Note: the PDK is modified. The flow below ran on ASAP7 with modified .lib files, in which the cells' delays, pin capacitances and power were randomly rescaled. The results are therefore not those of the original ASAP7. The other PDK files (.lef, .gds, wire RC) are unchanged.

**src/rtl/spi_fpga_master_multi_cs.sv**
```systemverilog
// rtl/spi_fpga_master_multi_cs.sv - SPI master with per-transaction chip-select decode for NUM_SLAVES slaves
// Sequence per transfer: SETUP, SHIFT, HOLD with the selected CS low, then a GAP with all CS high.

module spi_fpga_master_multi_cs #(
   parameter int   CLOCK_FREQUENCY            = 50000000,
   parameter int   BIT_PER_SECOND             = 12500000,
   parameter int   PACK_LENGTH                = 8,
   parameter int   NUM_SLAVES                 = 2,
   parameter int   SLAVE_INDEX_WIDTH          = $clog2(NUM_SLAVES + 1),
   parameter logic CPOL                       = 1'b0,
   parameter logic CPHA                       = 1'b0,
   parameter int   PACK_BIT_SEQUENCE_TRANSMIT = 1,
   parameter int   PACK_BIT_SEQUENCE_RECEIVE  = 1,
   parameter int   CS_IDLE_CYCLES             = 4
) (
   input  logic                         IN_CLOCK,
   input  logic                         IN_RESET,
   input  logic                         IN_LAUNCH,
   input  logic [SLAVE_INDEX_WIDTH-1:0] IN_SLAVE_INDEX,
   input  logic [PACK_LENGTH-1:0]       IN_DATA,
   input  logic                         IN_MISO,
   output logic                         OUT_MOSI,
   output logic                         OUT_SCLK,
   output logic [NUM_SLAVES-1:0]        OUT_CS,
   output logic [PACK_LENGTH-1:0]       OUT_RECEIVE_DATA,
   output logic                         OUT_ACTION_DONE,
   output logic                         OUT_BUSY,
   output logic                         OUT_INVALID_INDEX
);

   localparam logic [31:0] HALF    = 32'(CLOCK_FREQUENCY / (2 * BIT_PER_SECOND));
   localparam logic [31:0] PL      = 32'(PACK_LENGTH);
   localparam logic [31:0] EDGES   = 32'(2 * PACK_LENGTH);
   localparam logic [31:0] GAP_LEN = 32'(CS_IDLE_CYCLES);
   localparam int          IW      = (PACK_LENGTH > 1) ? $clog2(PACK_LENGTH) : 1;
   localparam logic        TX_MSB  = (PACK_BIT_SEQUENCE_TRANSMIT != 0);
   localparam logic        RX_MSB  = (PACK_BIT_SEQUENCE_RECEIVE != 0);

   typedef enum logic [2:0] {S_IDLE, S_SETUP, S_SHIFT, S_HOLD, S_GAP} state_t;

   state_t                  state_q, state_d;
   logic [31:0]             cnt_q, cnt_d;
   logic [31:0]             edge_q, edge_d;
   logic [PACK_LENGTH-1:0]  tx_q, tx_d;
   logic [PACK_LENGTH-1:0]  rx_sh_q, rx_sh_d;
   logic [PACK_LENGTH-1:0]  rx_data_q, rx_data_d;
   logic [NUM_SLAVES-1:0]   cs_q, cs_d;
   logic                    sclk_q, sclk_d;
   logic                    mosi_q, mosi_d;
   logic                    done_q, done_d;
   logic                    busy_q, busy_d;
   logic                    inv_q, inv_d;
   logic [31:0]             next_bit;

   // Maps the i-th serial bit to its word position for the chosen bit order.
   function automatic logic [IW-1:0] bit_pos(input logic msb_first, input logic [31:0] i);
      return msb_first ? IW'(PL - 32'd1 - i) : IW'(i);
   endfunction

   always_ff @(posedge IN_CLOCK or posedge IN_RESET) begin
      if (IN_RESET) begin
         state_q   <= S_IDLE;
         cnt_q     <= '0;
         edge_q    <= '0;
         tx_q      <= '0;
         rx_sh_q   <= '0;
         rx_data_q <= '0;
         cs_q      <= '1;
         sclk_q    <= CPOL;
         mosi_q    <= 1'b0;
         done_q    <= 1'b0;
         busy_q    <= 1'b0;
         inv_q     <= 1'b0;
      end else begin
         state_q   <= state_d;
         cnt_q     <= cnt_d;
         edge_q    <= edge_d;
         tx_q      <= tx_d;
         rx_sh_q   <= rx_sh_d;
         rx_data_q <= rx_data_d;
         cs_q      <= cs_d;
         sclk_q    <= sclk_d;
         mosi_q    <= mosi_d;
         done_q    <= done_d;
         busy_q    <= busy_d;
         inv_q     <= inv_d;
      end
   end

   always_comb begin
      state_d   = state_q;
      cnt_d     = cnt_q;
      edge_d    = edge_q;
      tx_d      = tx_q;
      rx_sh_d   = rx_sh_q;
      rx_data_d = rx_data_q;
      cs_d      = cs_q;
      sclk_d    = sclk_q;
      mosi_d    = mosi_q;
      done_d    = 1'b0;
      busy_d    = busy_q;
      inv_d     = 1'b0;
      next_bit  = '0;
      case (state_q)
         S_IDLE: begin
            if (IN_LAUNCH) begin
               if (32'(IN_SLAVE_INDEX) < 32'(NUM_SLAVES)) begin
                  tx_d    = IN_DATA;
                  rx_sh_d = '0;
                  for (int i = 0; i < NUM_SLAVES; i++) begin
                     cs_d[i] = (32'(IN_SLAVE_INDEX) != 32'(i));
                  end
                  mosi_d  = CPHA ? 1'b0 : IN_DATA[bit_pos(TX_MSB, 32'd0)];
                  busy_d  = 1'b1;
                  cnt_d   = '0;
                  edge_d  = '0;
                  state_d = S_SETUP;
               end else begin
                  inv_d = 1'b1;
               end
            end
         end
         S_SETUP: begin
            if (cnt_q == HALF - 32'd1) begin
               cnt_d   = '0;
               state_d = S_SHIFT;
            end else begin
               cnt_d = cnt_q + 32'd1;
            end
         end
         S_SHIFT: begin
            if (cnt_q == HALF - 32'd1) begin
               cnt_d  = '0;
               sclk_d = ~sclk_q;
               edge_d = edge_q + 32'd1;
               // Even edge index is the leading edge; CPHA picks which one samples.
               if (edge_q[0] == CPHA) begin
                  rx_sh_d[bit_pos(RX_MSB, edge_q >> 1)] = IN_MISO;
               end else begin
                  next_bit = CPHA ? (edge_q >> 1) : ((edge_q + 32'd1) >> 1);
                  if (next_bit < PL) begin
                     mosi_d = tx_q[bit_pos(TX_MSB, next_bit)];
                  end
               end
               if (edge_q == EDGES - 32'd1) begin
                  state_d = S_HOLD;
               end
            end else begin
               cnt_d = cnt_q + 32'd1;
            end
         end
         S_HOLD: begin
            if (cnt_q == HALF - 32'd1) begin
               cnt_d     = '0;
               cs_d      = '1;
               rx_data_d = rx_sh_q;
               done_d    = 1'b1;
               mosi_d    = 1'b0;
               state_d   = S_GAP;
            end else begin
               cnt_d = cnt_q + 32'd1;
            end
         end
         S_GAP: begin
            if (cnt_q == GAP_LEN - 32'd1) begin
               cnt_d   = '0;
               busy_d  = 1'b0;
               state_d = S_IDLE;
            end else begin
               cnt_d = cnt_q + 32'd1;
            end
         end
         default: state_d = S_IDLE;
      endcase
   end

   assign OUT_MOSI          = mosi_q;
   assign OUT_SCLK          = sclk_q;
   assign OUT_CS            = cs_q;
   assign OUT_RECEIVE_DATA  = rx_data_q;
   assign OUT_ACTION_DONE   = done_q;
   assign OUT_BUSY          = busy_q;
   assign OUT_INVALID_INDEX = inv_q;

endmodule

```
**config.mk**
```make
export PLATFORM = asap7
export DESIGN_NAME = spi_fpga_master_multi_cs
export DESIGN_NICKNAME = d
export VERILOG_FILES = /design/src/rtl/spi_fpga_master_multi_cs.sv
export SDC_FILE = /design/constraint.sdc
export NUM_CORES = 1
export LEC_CHECK = 0
export ABC_AREA = 1
export BC_NLDM_LIB_FILES = /design/modified/asap7sc7p5t_AO_RVT_FF_nldm_211120.lib /design/modified/asap7sc7p5t_INVBUF_RVT_FF_nldm_220122.lib /design/modified/asap7sc7p5t_OA_RVT_FF_nldm_211120.lib /design/modified/asap7sc7p5t_SIMPLE_RVT_FF_nldm_211120.lib /design/modified/asap7sc7p5t_SEQ_RVT_FF_nldm_220123.lib
export BUFFER_PORTS_ARGS = -buffer_cell BUFx2_ASAP7_75t_R
export CELL_PAD_IN_SITES_DETAIL_PLACEMENT = 0
export CELL_PAD_IN_SITES_GLOBAL_PLACEMENT = 1
export CORE_MARGIN = 1.2
export CORE_UTILIZATION = 44
export CORNER = BC
export DETAILED_ROUTE_END_ITERATION = 8
export GPL_TIMING_DRIVEN = 1
export PLACE_DENSITY = 0.72
export SLEW_MARGIN = 20
export SYNTH_ARGS = -nofsm -noshare
export SYNTH_HDL_FRONTEND = slang
export SYNTH_SLANG_ARGS = --single-unit
```
**constraint.sdc**
```tcl
# times in ps, capacitances in fF
create_clock -name IN_CLOCK -period 1400 [get_ports IN_CLOCK]
set_clock_uncertainty 20 [all_clocks]
set_input_delay 210 -clock IN_CLOCK [delete_from_list [all_inputs] [get_ports IN_CLOCK]]
set_output_delay 210 -clock IN_CLOCK [all_outputs]
set_load 3 [all_outputs]
```
**asap7_excerpts/config.mk**
```make
# Excerpt of asap7/config.mk
# The design's config.mk overrides what is set with ?=.
export DONT_USE_CELLS          = *x1p*_ASAP7* *xp*_ASAP7*
export DONT_USE_CELLS          += SDF* ICG*
export PLACE_DENSITY ?= 0.60
export MIN_ROUTING_LAYER       ?= M2
export MIN_CLK_ROUTING_LAYER   ?= M4
export MAX_ROUTING_LAYER       ?= M7
```
**asap7_excerpts/tech.lef**
```lef
# Excerpt of asap7/lef/asap7_tech_1x_201209.lef
LAYER M2
  TYPE ROUTING ;
  DIRECTION HORIZONTAL ;
  WIDTH 0.018 ;
  PITCH 0.045 0.036 ;
END M2
LAYER M3
  TYPE ROUTING ;
  DIRECTION VERTICAL ;
  PITCH 0.036 ;
  WIDTH 0.018 ;
END M3
LAYER M4
  TYPE ROUTING ;
  DIRECTION HORIZONTAL ;
  PITCH 0.048 ;
  WIDTH 0.024 ;
END M4
LAYER M5
  TYPE ROUTING ;
  DIRECTION VERTICAL ;
  PITCH 0.048 ;
  WIDTH 0.024 ;
END M5
LAYER M6
  TYPE ROUTING ;
  DIRECTION HORIZONTAL ;
  PITCH 0.064 ;
  WIDTH 0.032 ;
END M6
LAYER M7
  TYPE ROUTING ;
  DIRECTION VERTICAL ;
  PITCH 0.064 ;
  WIDTH 0.032 ;
  TYPE ROUTING ;
  DIRECTION VERTICAL ;
END M7
# Excerpt of asap7/lef/asap7sc7p5t_28_R_1x_220121a.lef
SITE asap7sc7p5t
  CLASS CORE ;
  SIZE 0.054 BY 0.270 ;
END asap7sc7p5t
```
**asap7_excerpts/setRC.tcl**
```tcl
# Excerpt of asap7/setRC.tcl
# Resistance in kohm and capacitance in fF, per um of wire. Final timing uses extracted values instead.
set_layer_rc -layer M2 -resistance 4.62311E-02 -capacitance 1.84542E-01
set_layer_rc -layer M3 -resistance 3.63251E-02 -capacitance 1.53955E-01
set_layer_rc -layer M4 -resistance 2.03083E-02 -capacitance 1.89434E-01
set_layer_rc -layer M5 -resistance 1.93005E-02 -capacitance 1.71593E-01
set_layer_rc -layer M6 -resistance 1.18619E-02 -capacitance 1.76146E-01
set_layer_rc -layer M7 -resistance 1.25311E-02 -capacitance 1.47030E-01
set_wire_rc -signal -resistance 3.23151E-02 -capacitance 1.73323E-01
set_wire_rc -clock -resistance 5.13971E-02 -capacitance 1.44549E-01
```
**asap7_excerpts/modified/cells.lib**
```liberty
/* modified .lib: these are not the original PDK's values */
/* Excerpt of the modified library that the flow read. Cells: for some kinds of gate, the type with
   the most instances after synthesis. It also covers part of the worst setup path after synthesis.
   Some of that path's arcs have their delay table, with only the index points near the path's slews
   and loads. Further tables are examples, with their first few index points only. All files have
   the units and conditions of the first. Everything else is left out. */
/* /design/modified/asap7sc7p5t_AO_RVT_FF_nldm_211120.lib (modified) */
library (asap7sc7p5t_AO_RVT_FF_nldm_211120) {
  delay_model : table_lookup;
  capacitive_load_unit (1,ff);
  leakage_power_unit : "1pW";
  time_unit : "1ps";
  voltage_unit : "1V";
  nom_voltage : 0.77;
  lu_table_template (delay_template_7x7_x1) {
    variable_1 : input_net_transition;
    variable_2 : total_output_net_capacitance;
  }
  cell (AO21x1_ASAP7_75t_R) {
    area : 0.08748;
    leakage_power () {
      value : 80.3748;
    }
    pin (Y) {
      direction : output;
      function : "(A1 * A2) + (B)";
      max_capacitance : 46.08;
      timing () {
        related_pin : "A1";
        timing_sense : positive_unate;
        timing_type : combinational;
        cell_rise (delay_template_7x7_x1) {
          index_1 ("5, 10, 20");
          index_2 ("0.72, 1.44");
          values ( \
            "11.198, 13.2638", \
            "11.9953, 14.0645", \
            "13.3155, 15.4225" \
          );
        }
      }
    }
    pin (A1) {
      direction : input;
      capacitance : 0.632408;
    }
    pin (A2) {
      direction : input;
      capacitance : 0.646856;
    }
    pin (B) {
      direction : input;
      capacitance : 0.647152;
    }
  }
}
/* /design/modified/asap7sc7p5t_INVBUF_RVT_FF_nldm_220122.lib (modified) */
library (asap7sc7p5t_INVBUF_RVT_FF_nldm_211120) {
  lu_table_template (delay_template_7x7_x1) {
    variable_1 : input_net_transition;
    variable_2 : total_output_net_capacitance;
  }
  cell (BUFx2_ASAP7_75t_R) {
    area : 0.0729;
    leakage_power () {
      value : 91.3275;
    }
    pin (Y) {
      direction : output;
      function : "A";
      max_capacitance : 92.16;
      timing () {
        related_pin : "A";
        timing_sense : positive_unate;
        timing_type : combinational;
        cell_rise (delay_template_7x7_x1) {
          index_1 ("5, 10");
          index_2 ("5.76, 11.52, 23.04");
          values ( \
            "14.2427, 19.9851, 31.2737", \
            "15.3813, 21.1226, 32.4082" \
          );
        }
      }
    }
    pin (A) {
      direction : input;
      capacitance : 0.848252;
    }
  }
  cell (BUFx4f_ASAP7_75t_R) {
    area : 0.11664;
    pin (Y) {
      direction : output;
      function : "A";
      max_capacitance : 184.32;
      timing () {
        related_pin : "A";
        timing_sense : positive_unate;
        timing_type : combinational;
        cell_rise (delay_template_7x7_x1) {
          index_1 ("10, 20");
          index_2 ("5.76, 11.52, 23.04");
          values ( \
            "11.9665, 15.0113, 20.7949", \
            "13.9231, 16.9544, 22.7176" \
          );
        }
      }
    }
    pin (A) {
      direction : input;
      capacitance : 1.60223;
    }
  }
  cell (INVx1_ASAP7_75t_R) {
    area : 0.04374;
    leakage_power () {
      value : 31.6377;
    }
    pin (Y) {
      direction : output;
      function : "!A";
      max_capacitance : 46.08;
      timing () {
        related_pin : "A";
        timing_sense : negative_unate;
        timing_type : combinational;
        cell_fall (delay_template_7x7_x1) {
          index_1 ("10, 20, 40, 80");
          index_2 ("1.44, 2.88");
          values ( \
            "8.96848, 12.8478", \
            "11.481, 16.2256", \
            "14.7089, 21.1246", \
            "18.6732, 27.1437" \
          );
        }
      }
    }
    pin (A) {
      direction : input;
      capacitance : 0.724739;
    }
  }
}
/* /design/modified/asap7sc7p5t_OA_RVT_FF_nldm_211120.lib (modified) */
library (asap7sc7p5t_OA_RVT_FF_nldm_211120) {
  lu_table_template (delay_template_7x7_x1) {
    variable_1 : input_net_transition;
    variable_2 : total_output_net_capacitance;
  }
  cell (OAI21x1_ASAP7_75t_R) {
    area : 0.11664;
    leakage_power () {
      value : 65.9337;
    }
    pin (Y) {
      direction : output;
      function : "(!A1 * !A2) + (!B)";
      max_capacitance : 46.08;
      timing () {
        related_pin : "A1";
        timing_sense : negative_unate;
        timing_type : combinational;
        cell_rise (delay_template_7x7_x1) {
          index_1 ("5, 10, 20");
          index_2 ("0.72, 1.44, 2.88");
          values ( \
            "8.61523, 10.7802, 14.9691", \
            "10.3164, 12.4474, 16.6491", \
            "13.1553, 15.7912, 20.292" \
          );
        }
      }
    }
    pin (A1) {
      direction : input;
      capacitance : 1.38792;
    }
    pin (A2) {
      direction : input;
      capacitance : 1.20839;
    }
    pin (B) {
      direction : input;
      capacitance : 1.54436;
    }
  }
}
/* /design/modified/asap7sc7p5t_SIMPLE_RVT_FF_nldm_211120.lib (modified) */
library (asap7sc7p5t_SIMPLE_RVT_FF_nldm_250407) {
  lu_table_template (delay_template_7x7) {
    variable_1 : input_net_transition;
    variable_2 : total_output_net_capacitance;
  }
  power_lut_template (power_template_7x7) {
    variable_1 : input_transition_time;
    variable_2 : total_output_net_capacitance;
  }
  cell (AND2x4_ASAP7_75t_R) {
    area : 0.1458;
    pin (Y) {
      direction : output;
      function : "(A * B)";
      max_capacitance : 184.32;
      timing () {
        related_pin : "B";
        timing_sense : positive_unate;
        timing_type : combinational;
        cell_fall (delay_template_7x7) {
          index_1 ("20, 40");
          index_2 ("2.88, 5.76, 11.52");
          values ( \
            "13.2753, 14.8936, 17.6833", \
            "16.6779, 18.3846, 21.2572" \
          );
        }
      }
    }
    pin (A) {
      direction : input;
      capacitance : 1.30882;
    }
    pin (B) {
      direction : input;
      capacitance : 1.26127;
    }
  }
  cell (AND3x1_ASAP7_75t_R) {
    area : 0.08748;
    cell_leakage_power : 69.6409;
    leakage_power () {
      value : 69.6409;
    }
    pin (Y) {
      direction : output;
      function : "(A * B * C)";
      max_capacitance : 46.08;
      internal_power () {
        related_pin : "C";
        rise_power (power_template_7x7) {
          index_1 ("5, 10, 20");
          index_2 ("0.72, 1.44, 2.88");
          values ( \
            "0.543187, 0.557939, 0.575739", \
            "0.52717, 0.541763, 0.559619", \
            "0.51231, 0.521856, 0.537762" \
          );
        }
      }
    }
    pin (A) {
      direction : input;
      capacitance : 0.757854;
    }
    pin (B) {
      direction : input;
      capacitance : 0.710439;
    }
    pin (C) {
      direction : input;
      capacitance : 0.748684;
    }
  }
  cell (NAND2x1_ASAP7_75t_R) {
    area : 0.08748;
    cell_leakage_power : 53.3066;
    leakage_power () {
      value : 53.3066;
    }
    pin (Y) {
      direction : output;
      function : "(!A) + (!B)";
      max_capacitance : 46.08;
      timing () {
        related_pin : "A";
        timing_sense : negative_unate;
        timing_type : combinational;
        cell_rise (delay_template_7x7) {
          index_1 ("5, 10");
          index_2 ("0.72, 1.44");
          values ( \
            "5.73866, 7.22033", \
            "6.95155, 8.44207" \
          );
        }
      }
      internal_power () {
        related_pin : "B";
        rise_power (power_template_7x7) {
          index_1 ("5, 10");
          index_2 ("0.72, 1.44");
          values ( \
            "0.271942, 0.29732", \
            "0.248027, 0.270045" \
          );
        }
      }
    }
    pin (A) {
      direction : input;
      capacitance : 1.21925;
    }
    pin (B) {
      direction : input;
      capacitance : 1.22102;
    }
  }
  cell (NOR2x1_ASAP7_75t_R) {
    area : 0.08748;
    cell_leakage_power : 48.6253;
    leakage_power () {
      value : 48.6253;
    }
    pin (Y) {
      direction : output;
      function : "(!A * !B)";
      max_capacitance : 46.08;
    }
    pin (A) {
      direction : input;
      capacitance : 1.60148;
    }
    pin (B) {
      direction : input;
      capacitance : 1.62316;
    }
  }
  cell (NOR2x2_ASAP7_75t_R) {
    area : 0.1458;
    pin (Y) {
      direction : output;
      function : "(!A * !B)";
      max_capacitance : 92.16;
      timing () {
        related_pin : "B";
        timing_sense : negative_unate;
        timing_type : combinational;
        cell_rise (delay_template_7x7) {
          index_1 ("5, 10");
          index_2 ("5.76, 11.52");
          values ( \
            "10.3334, 16.8382", \
            "11.6616, 18.188" \
          );
        }
      }
    }
    pin (A) {
      direction : input;
      capacitance : 3.09922;
    }
    pin (B) {
      direction : input;
      capacitance : 3.27307;
    }
  }
  cell (OR2x2_ASAP7_75t_R) {
    area : 0.08748;
    cell_leakage_power : 72.6233;
    leakage_power () {
      value : 72.6233;
    }
    pin (Y) {
      direction : output;
      function : "(A) + (B)";
      max_capacitance : 92.16;
      timing () {
        related_pin : "B";
        timing_sense : positive_unate;
        timing_type : combinational;
        cell_rise (delay_template_7x7) {
          index_1 ("5, 10");
          index_2 ("1.44, 2.88");
          values ( \
            "8.38438, 9.84145", \
            "9.32666, 10.7809" \
          );
        }
      }
    }
    pin (A) {
      direction : input;
      capacitance : 0.654496;
    }
    pin (B) {
      direction : input;
      capacitance : 0.652128;
    }
  }
  cell (TIEHIx1_ASAP7_75t_R) {
    area : 0.04374;
    cell_leakage_power : 0.838901;
    leakage_power () {
      value : 0.838901;
    }
    pin (H) {
      direction : output;
      function : "1";
    }
  }
  cell (XOR2x2_ASAP7_75t_R) {
    area : 0.16038;
    cell_leakage_power : 88.3232;
    leakage_power () {
      value : 88.3232;
    }
    pin (Y) {
      direction : output;
      function : "(A * !B) + (!A * B)";
      max_capacitance : 92.16;
      timing () {
        related_pin : "A";
        timing_sense : non_unate;
        timing_type : combinational;
        cell_rise (delay_template_7x7) {
          index_1 ("5, 10, 20");
          index_2 ("1.44, 2.88, 5.76");
          values ( \
            "24.175, 26.8806, 31.4864", \
            "25.7107, 28.4206, 33.0254", \
            "28.3813, 31.0935, 35.7012" \
          );
        }
      }
    }
    pin (A) {
      direction : input;
      capacitance : 1.1452;
    }
    pin (B) {
      direction : input;
      capacitance : 1.244;
    }
  }
}
/* /design/modified/asap7sc7p5t_SEQ_RVT_FF_nldm_220123.lib (modified) */
library (asap7sc7p5t_SEQ_RVT_FF_nldm_220123) {
  lu_table_template (delay_template_7x7) {
    variable_1 : input_net_transition;
    variable_2 : total_output_net_capacitance;
  }
  power_lut_template (passive_power_template_7x1) {
    variable_1 : input_transition_time;
  }
  cell (DFFASRHQNx1_ASAP7_75t_R) {
    area : 0.37908;
    leakage_power () {
      value : 154.444;
    }
    pin (QN) {
      direction : output;
      function : "IQN";
      max_capacitance : 46.08;
      timing () {
        related_pin : "CLK";
        timing_sense : non_unate;
        timing_type : rising_edge;
        cell_rise (delay_template_7x7) {
          index_1 ("5, 10");
          index_2 ("0.72, 1.44");
          values ( \
            "41.7466, 45.7377", \
            "43.4587, 47.4611" \
          );
        }
      }
    }
    pin (CLK) {
      direction : input;
      capacitance : 0.709444;
      internal_power () {
        when : "(!D * !RESETN * !SETN * !QN)";
        rise_power (passive_power_template_7x1) {
          index_1 ("5, 10");
          values ( \
            "0.578685, 0.570312" \
          );
        }
      }
    }
    pin (D) {
      direction : input;
      capacitance : 0.879035;
    }
    pin (RESETN) {
      direction : input;
      capacitance : 1.1321;
    }
    pin (SETN) {
      direction : input;
      capacitance : 1.64189;
    }
    ff (IQN,IQNN) {
      clear : "!SETN";
      clocked_on : "CLK";
      next_state : "!D";
      preset : "!RESETN";
    }
  }
}
```
Results with the modified .lib:
Use of the excerpt's cells after synthesis
{"lib_cell": "NAND2x1", "count": 126, "area_um2": 11.022}
{"lib_cell": "DFFASRHQNx1", "count": 98, "area_um2": 37.150}
{"lib_cell": "INVx1", "count": 87, "area_um2": 3.805}
{"lib_cell": "AND3x1", "count": 65, "area_um2": 5.686}
{"lib_cell": "NOR2x1", "count": 55, "area_um2": 4.811}
{"lib_cell": "AO21x1", "count": 47, "area_um2": 4.112}
{"lib_cell": "OR2x2", "count": 43, "area_um2": 3.762}
{"lib_cell": "OAI21x1", "count": 16, "area_um2": 1.866}
{"lib_cell": "BUFx2", "count": 15, "area_um2": 1.094}
{"lib_cell": "XOR2x2", "count": 4, "area_um2": 0.642}
{"lib_cell": "AND2x4", "count": 2, "area_um2": 0.292}
{"lib_cell": "NOR2x2", "count": 1, "area_um2": 0.146}
{"lib_cell": "BUFx4f", "count": 1, "area_um2": 0.117}
{"lib_cell": "TIEHIx1", "count": 1, "area_um2": 0.044}
{"lib_cell": "other types (21)", "count": 152, "area_um2": 16.811}
{"lib_cell": "total", "count": 713, "area_um2": 91.358}

Cell delays on the worst setup path before layout
No wires, ideal clock.
{"block": "synth_launch", "path_type": "input to register", "port_arrival_ps": 210.0}
{"lib_cell": "INVx1", "arc": "A to Y", "edges": "fall to rise", "in_slew_ps": 0.0, "load_cap_fF": 2.05, "cell_delay_ps": 8.0}
{"lib_cell": "AND3x1", "arc": "B to Y", "edges": "rise to rise", "in_slew_ps": 14.8, "load_cap_fF": 0.85, "cell_delay_ps": 13.9}
{"lib_cell": "BUFx2", "arc": "A to Y", "edges": "rise to rise", "in_slew_ps": 7.3, "load_cap_fF": 11.31, "cell_delay_ps": 20.3}
{"lib_cell": "INVx1", "arc": "A to Y", "edges": "rise to fall", "in_slew_ps": 26.8, "load_cap_fF": 2.81, "cell_delay_ps": 17.6}
{"lib_cell": "AND2x4", "arc": "B to Y", "edges": "fall to fall", "in_slew_ps": 22.1, "load_cap_fF": 6.53, "cell_delay_ps": 15.6}
{"lib_cell": "NOR2x2", "arc": "B to Y", "edges": "fall to rise", "in_slew_ps": 8.6, "load_cap_fF": 5.89, "cell_delay_ps": 11.4}
{"lib_cell": "BUFx4f", "arc": "A to Y", "edges": "rise to rise", "in_slew_ps": 18.6, "load_cap_fF": 10.62, "cell_delay_ps": 16.2}
{"lib_cell": "AND3x1", "arc": "A to Y", "edges": "rise to rise", "in_slew_ps": 14.1, "load_cap_fF": 0.65, "cell_delay_ps": 13.2}
{"lib_cell": "OR2x2", "arc": "B to Y", "edges": "rise to rise", "in_slew_ps": 6.4, "load_cap_fF": 0.88, "cell_delay_ps": 8.1}
{"block": "synth_capture", "t_arrival_ps": 334.4, "required_ps": 1363.7, "slack_ps": 1029.3}

Results with the modified .lib:
==> results.ini <==
[run_status]
status = finished, final reports clean

[place]
place_area_sq_um = 98.8
pre_cts_ws_ps = 936
gp_congestion = 0.552
port_buffers = 28
hpwl_um = 1350

[clock_network]
cts_buffer_depth = 2
clkSinkCount = 98
cts_setup_buffers = 0
clkTransAtPathRegs_ps = 23
clock_latency_ps = 42
postCtsHoldBufs = 0
cts_buffers = 9
htreeDepth = 3
post_cts_resized = 0
cts_root_buf = BUFx4
cts_tree = done

[hold_path]
min_path_type = register to register
holdPathStages = 1
min_from = rx_sh_q[7]$_DFFE_PP0P_
hold_end = OUT_RECEIVE_DATA[7]$_DFFE_PP0P_

[route]
drt-total-wl_um = 1830
ant_nets = 0
wire_per_inst_um = 1.95
via_count = 6612
first_pass_iters = 4
initialDrtViolationCount = 172
drc = 0
routed_via_density = 7.06

[critical_path]
crit_path_end_kind = register
path_max_fanout = 29
slowest_delay_ps = 69
r2r_start = state_q[0]$_DFFE_PP0P_
timing.reg2reg.setup_slack_ps = 1067
path_buf_inv = 4
cp_top_family = compound AO/OA/AOI/OAI gates
critical_path_required_ps = 1405
worstPathCellList = BUFx2 > INVx1 > AO21x2 > OAI21x1 > NOR2x1 > INVx2 > NOR2x1 > INVx1 > OAI21x1 > AND3x1
worstPathArrival_ps = 433
r2r-end = cnt_q[21]$_DFFE_PP0P_
critical-path-slowest-cell = OAI21x1
reg2regPathDepth = 10
worstSetupPathType = input pin to register
critPathLaunchType = input pin

[finish]
final_area_sq_um = 101
syn2layout_area_growth_pct = 10.4
insertedDiodeCount = 0
final_nets = 841
final_util_pct = 50.0
drive_gt1_share_pct = 15.0

[logic_synthesis]
avgSynthCellArea_sq_um = 0.128
synth_largest_area_cell = DFFASRHQNx1
syn-cell-area_sq_um = 91.4
synth_top_area_share_pct = 40.7
ys_seq_area_share_pct = 40.7
synth-seq-cells = 98
synth_cell_types = 35
yosys_warnings = 1
synth_cells = 713
synth_area_leaders = DFFASRHQNx1, NAND2x1, AND3x1

[die]
fp.dieH_um = 16.8
start_util_pct = 45.3
dieArea_sq_um = 283
die_width_um = 16.8
core_sq_um = 202
num_io_pins = 29
rows = 52

[pwr]
cellLeakagePower_nw = 48.2
power.internal_uw = 158
power_density_mw_per_mm2 = 2160
clkPwrFrac_pct = 38.9
switching_share_pct = 27.4
vdd_drop_max_v = 0.000906
seq_power_share_pct = 57.3
p_comb_share_pct = 3.8
switching_power_uw = 59.6

[global_route]
grt_pass1_wl_um = 2990
grt_pass1_vias = 6112
grt_usage_pct = 7.98
grt.overflow.total = 0
grt_max_degree = 51

[sta]
setup-violations-final = 0
drv_slew = 0
hold_slack_ps = 24.9
fin_crit_sh_pct = 30.6
fin_setup_tns_ps = 0
tightest_slew_ps = 207
hold_violations = 0
max_freq_ghz = 2.33
worst_slack_ps = 971
grt_setup_unrepaired = no
layout_min_cycle_time_ps = 429
slew_headroom_pct = 35.2

[job]
drv_cap = 0

## registers in the layout, summed over array words and instances, names as in the netlist
| name | flops |
|---|---|
| rx_sh_q | 8 |
| OUT_RECEIVE_DATA | 8 |
| OUT_MOSI | 1 |
| OUT_SCLK | 1 |
| OUT_CS | 2 |
| OUT_INVALID_INDEX | 1 |
| cnt_q | 32 |
| OUT_ACTION_DONE | 1 |
| edge_q | 32 |
| state_q | 3 |
| tx_q | 8 |
| OUT_BUSY | 1 |
## metrics by stage
step	power, mW	std cells
2_1_floorplan	0.136	810
3_3_place_gp	0.137	920
3_5_place_dp	0.137	920
4_1_cts	0.219	936
5_1_grt	0.223	936
6_report	0.218	936
## cell usage in the layout (no fill, tap or decap), drive strengths merged
master and n:
NAND2 129, DFFASRHQN 98, TIEHI 98, INV 96
AND3 65, NOR2 56, AO21 48, OR2 44
BUF 38, OR4 31, AO32 27, OR5 21
AND2 17, OAI21 16, OR3 10, AOI21 9
AND4 8, NAND3 6, XOR2 4, AO22 3
OA21 3, OAI22 2, CKINVDC 2, OA211 1
## layer usage
layer | vias to the layer above | GRT usage [%] | wire length [um]
M7 | - | 0 | 0
M6 | 0 | 0 | 0
M5 | 0 | 1.98 | 42
M4 | 37 | 1.18 | 100
M3 | 302 | 17.2 | 963
M2 | 3726 | 18.2 | 723
M1 | 2547 | - | -
## logic make-up (layout without fill, tap and decap cells)
kind of cell              Yosys count  count (layout)  synth area share [%]
buffers and inverters             114             136                  6.65
DFF                                98              98                  40.7
xor gates and xnor gates            4               4                 0.702
other                               1              98                0.0479
AOI/OAI and AO/OA                 109             109                  12.5
and+or+nand+nor                   387             387                  39.5
## how the worst max path moves through the flow
stage                      startpoint                     to  depth (start not counted)
finish              IN_SLAVE_INDEX[1]  cnt_q[21]$_DFFE_PP0P_                         10
global route        IN_SLAVE_INDEX[1]  cnt_q[21]$_DFFE_PP0P_                         10
CTS                 IN_SLAVE_INDEX[1]  cnt_q[21]$_DFFE_PP0P_                         10
detailed placement  IN_SLAVE_INDEX[1]  cnt_q[21]$_DFFE_PP0P_                         10
global placement    IN_SLAVE_INDEX[1]  cnt_q[21]$_DFFE_PP0P_                         10
floorplan                    IN_RESET  OUT_CS[0]$_DFFE_PP1P_                          1
## power by group through the flow
stage	registers (mW)	clock network [mW]	logic, mW
finish	0.125	0.0847	0.00821
global route	0.125	0.0893	0.00873
CTS	0.125	0.0864	0.00816
detailed placement	0.129	0	0.00816
global placement	0.129	0	0.00811
floorplan	0.130	0	0.00617
## cell usage after synthesis (all sizes together)
cell type and number:
OR2 44, AND2 17, NOR2 56, AO32 27, NAND3 6, AND4 8
BUF 23, DFFASRHQN 98, OR4 31, NAND2 129, OR5 21, INV 91
TIEHI 1, OAI22 2, OA211 1, AO21 48, AO22 3, OA21 3
OR3 10, AND3 65, OAI21 16, XOR2 4, AOI21 9
## cell type report
| type | instances | area [sq um] |
|---|---|---|
| fill | 1104 | 101 |
| timing repair buffer | 29 | 2.13 |
| clock inverter | 7 | 1.11 |
| sequential | 98 | 37.1 |
| tap | 104 | 3.03 |
| tie | 98 | 4.29 |
| inverter | 91 | 4.11 |
| multi-input combinational | 500 | 48.1 |
| clock buffer | 9 | 0.919 |
No activity file was read; power rests on OpenSTA's default activity.
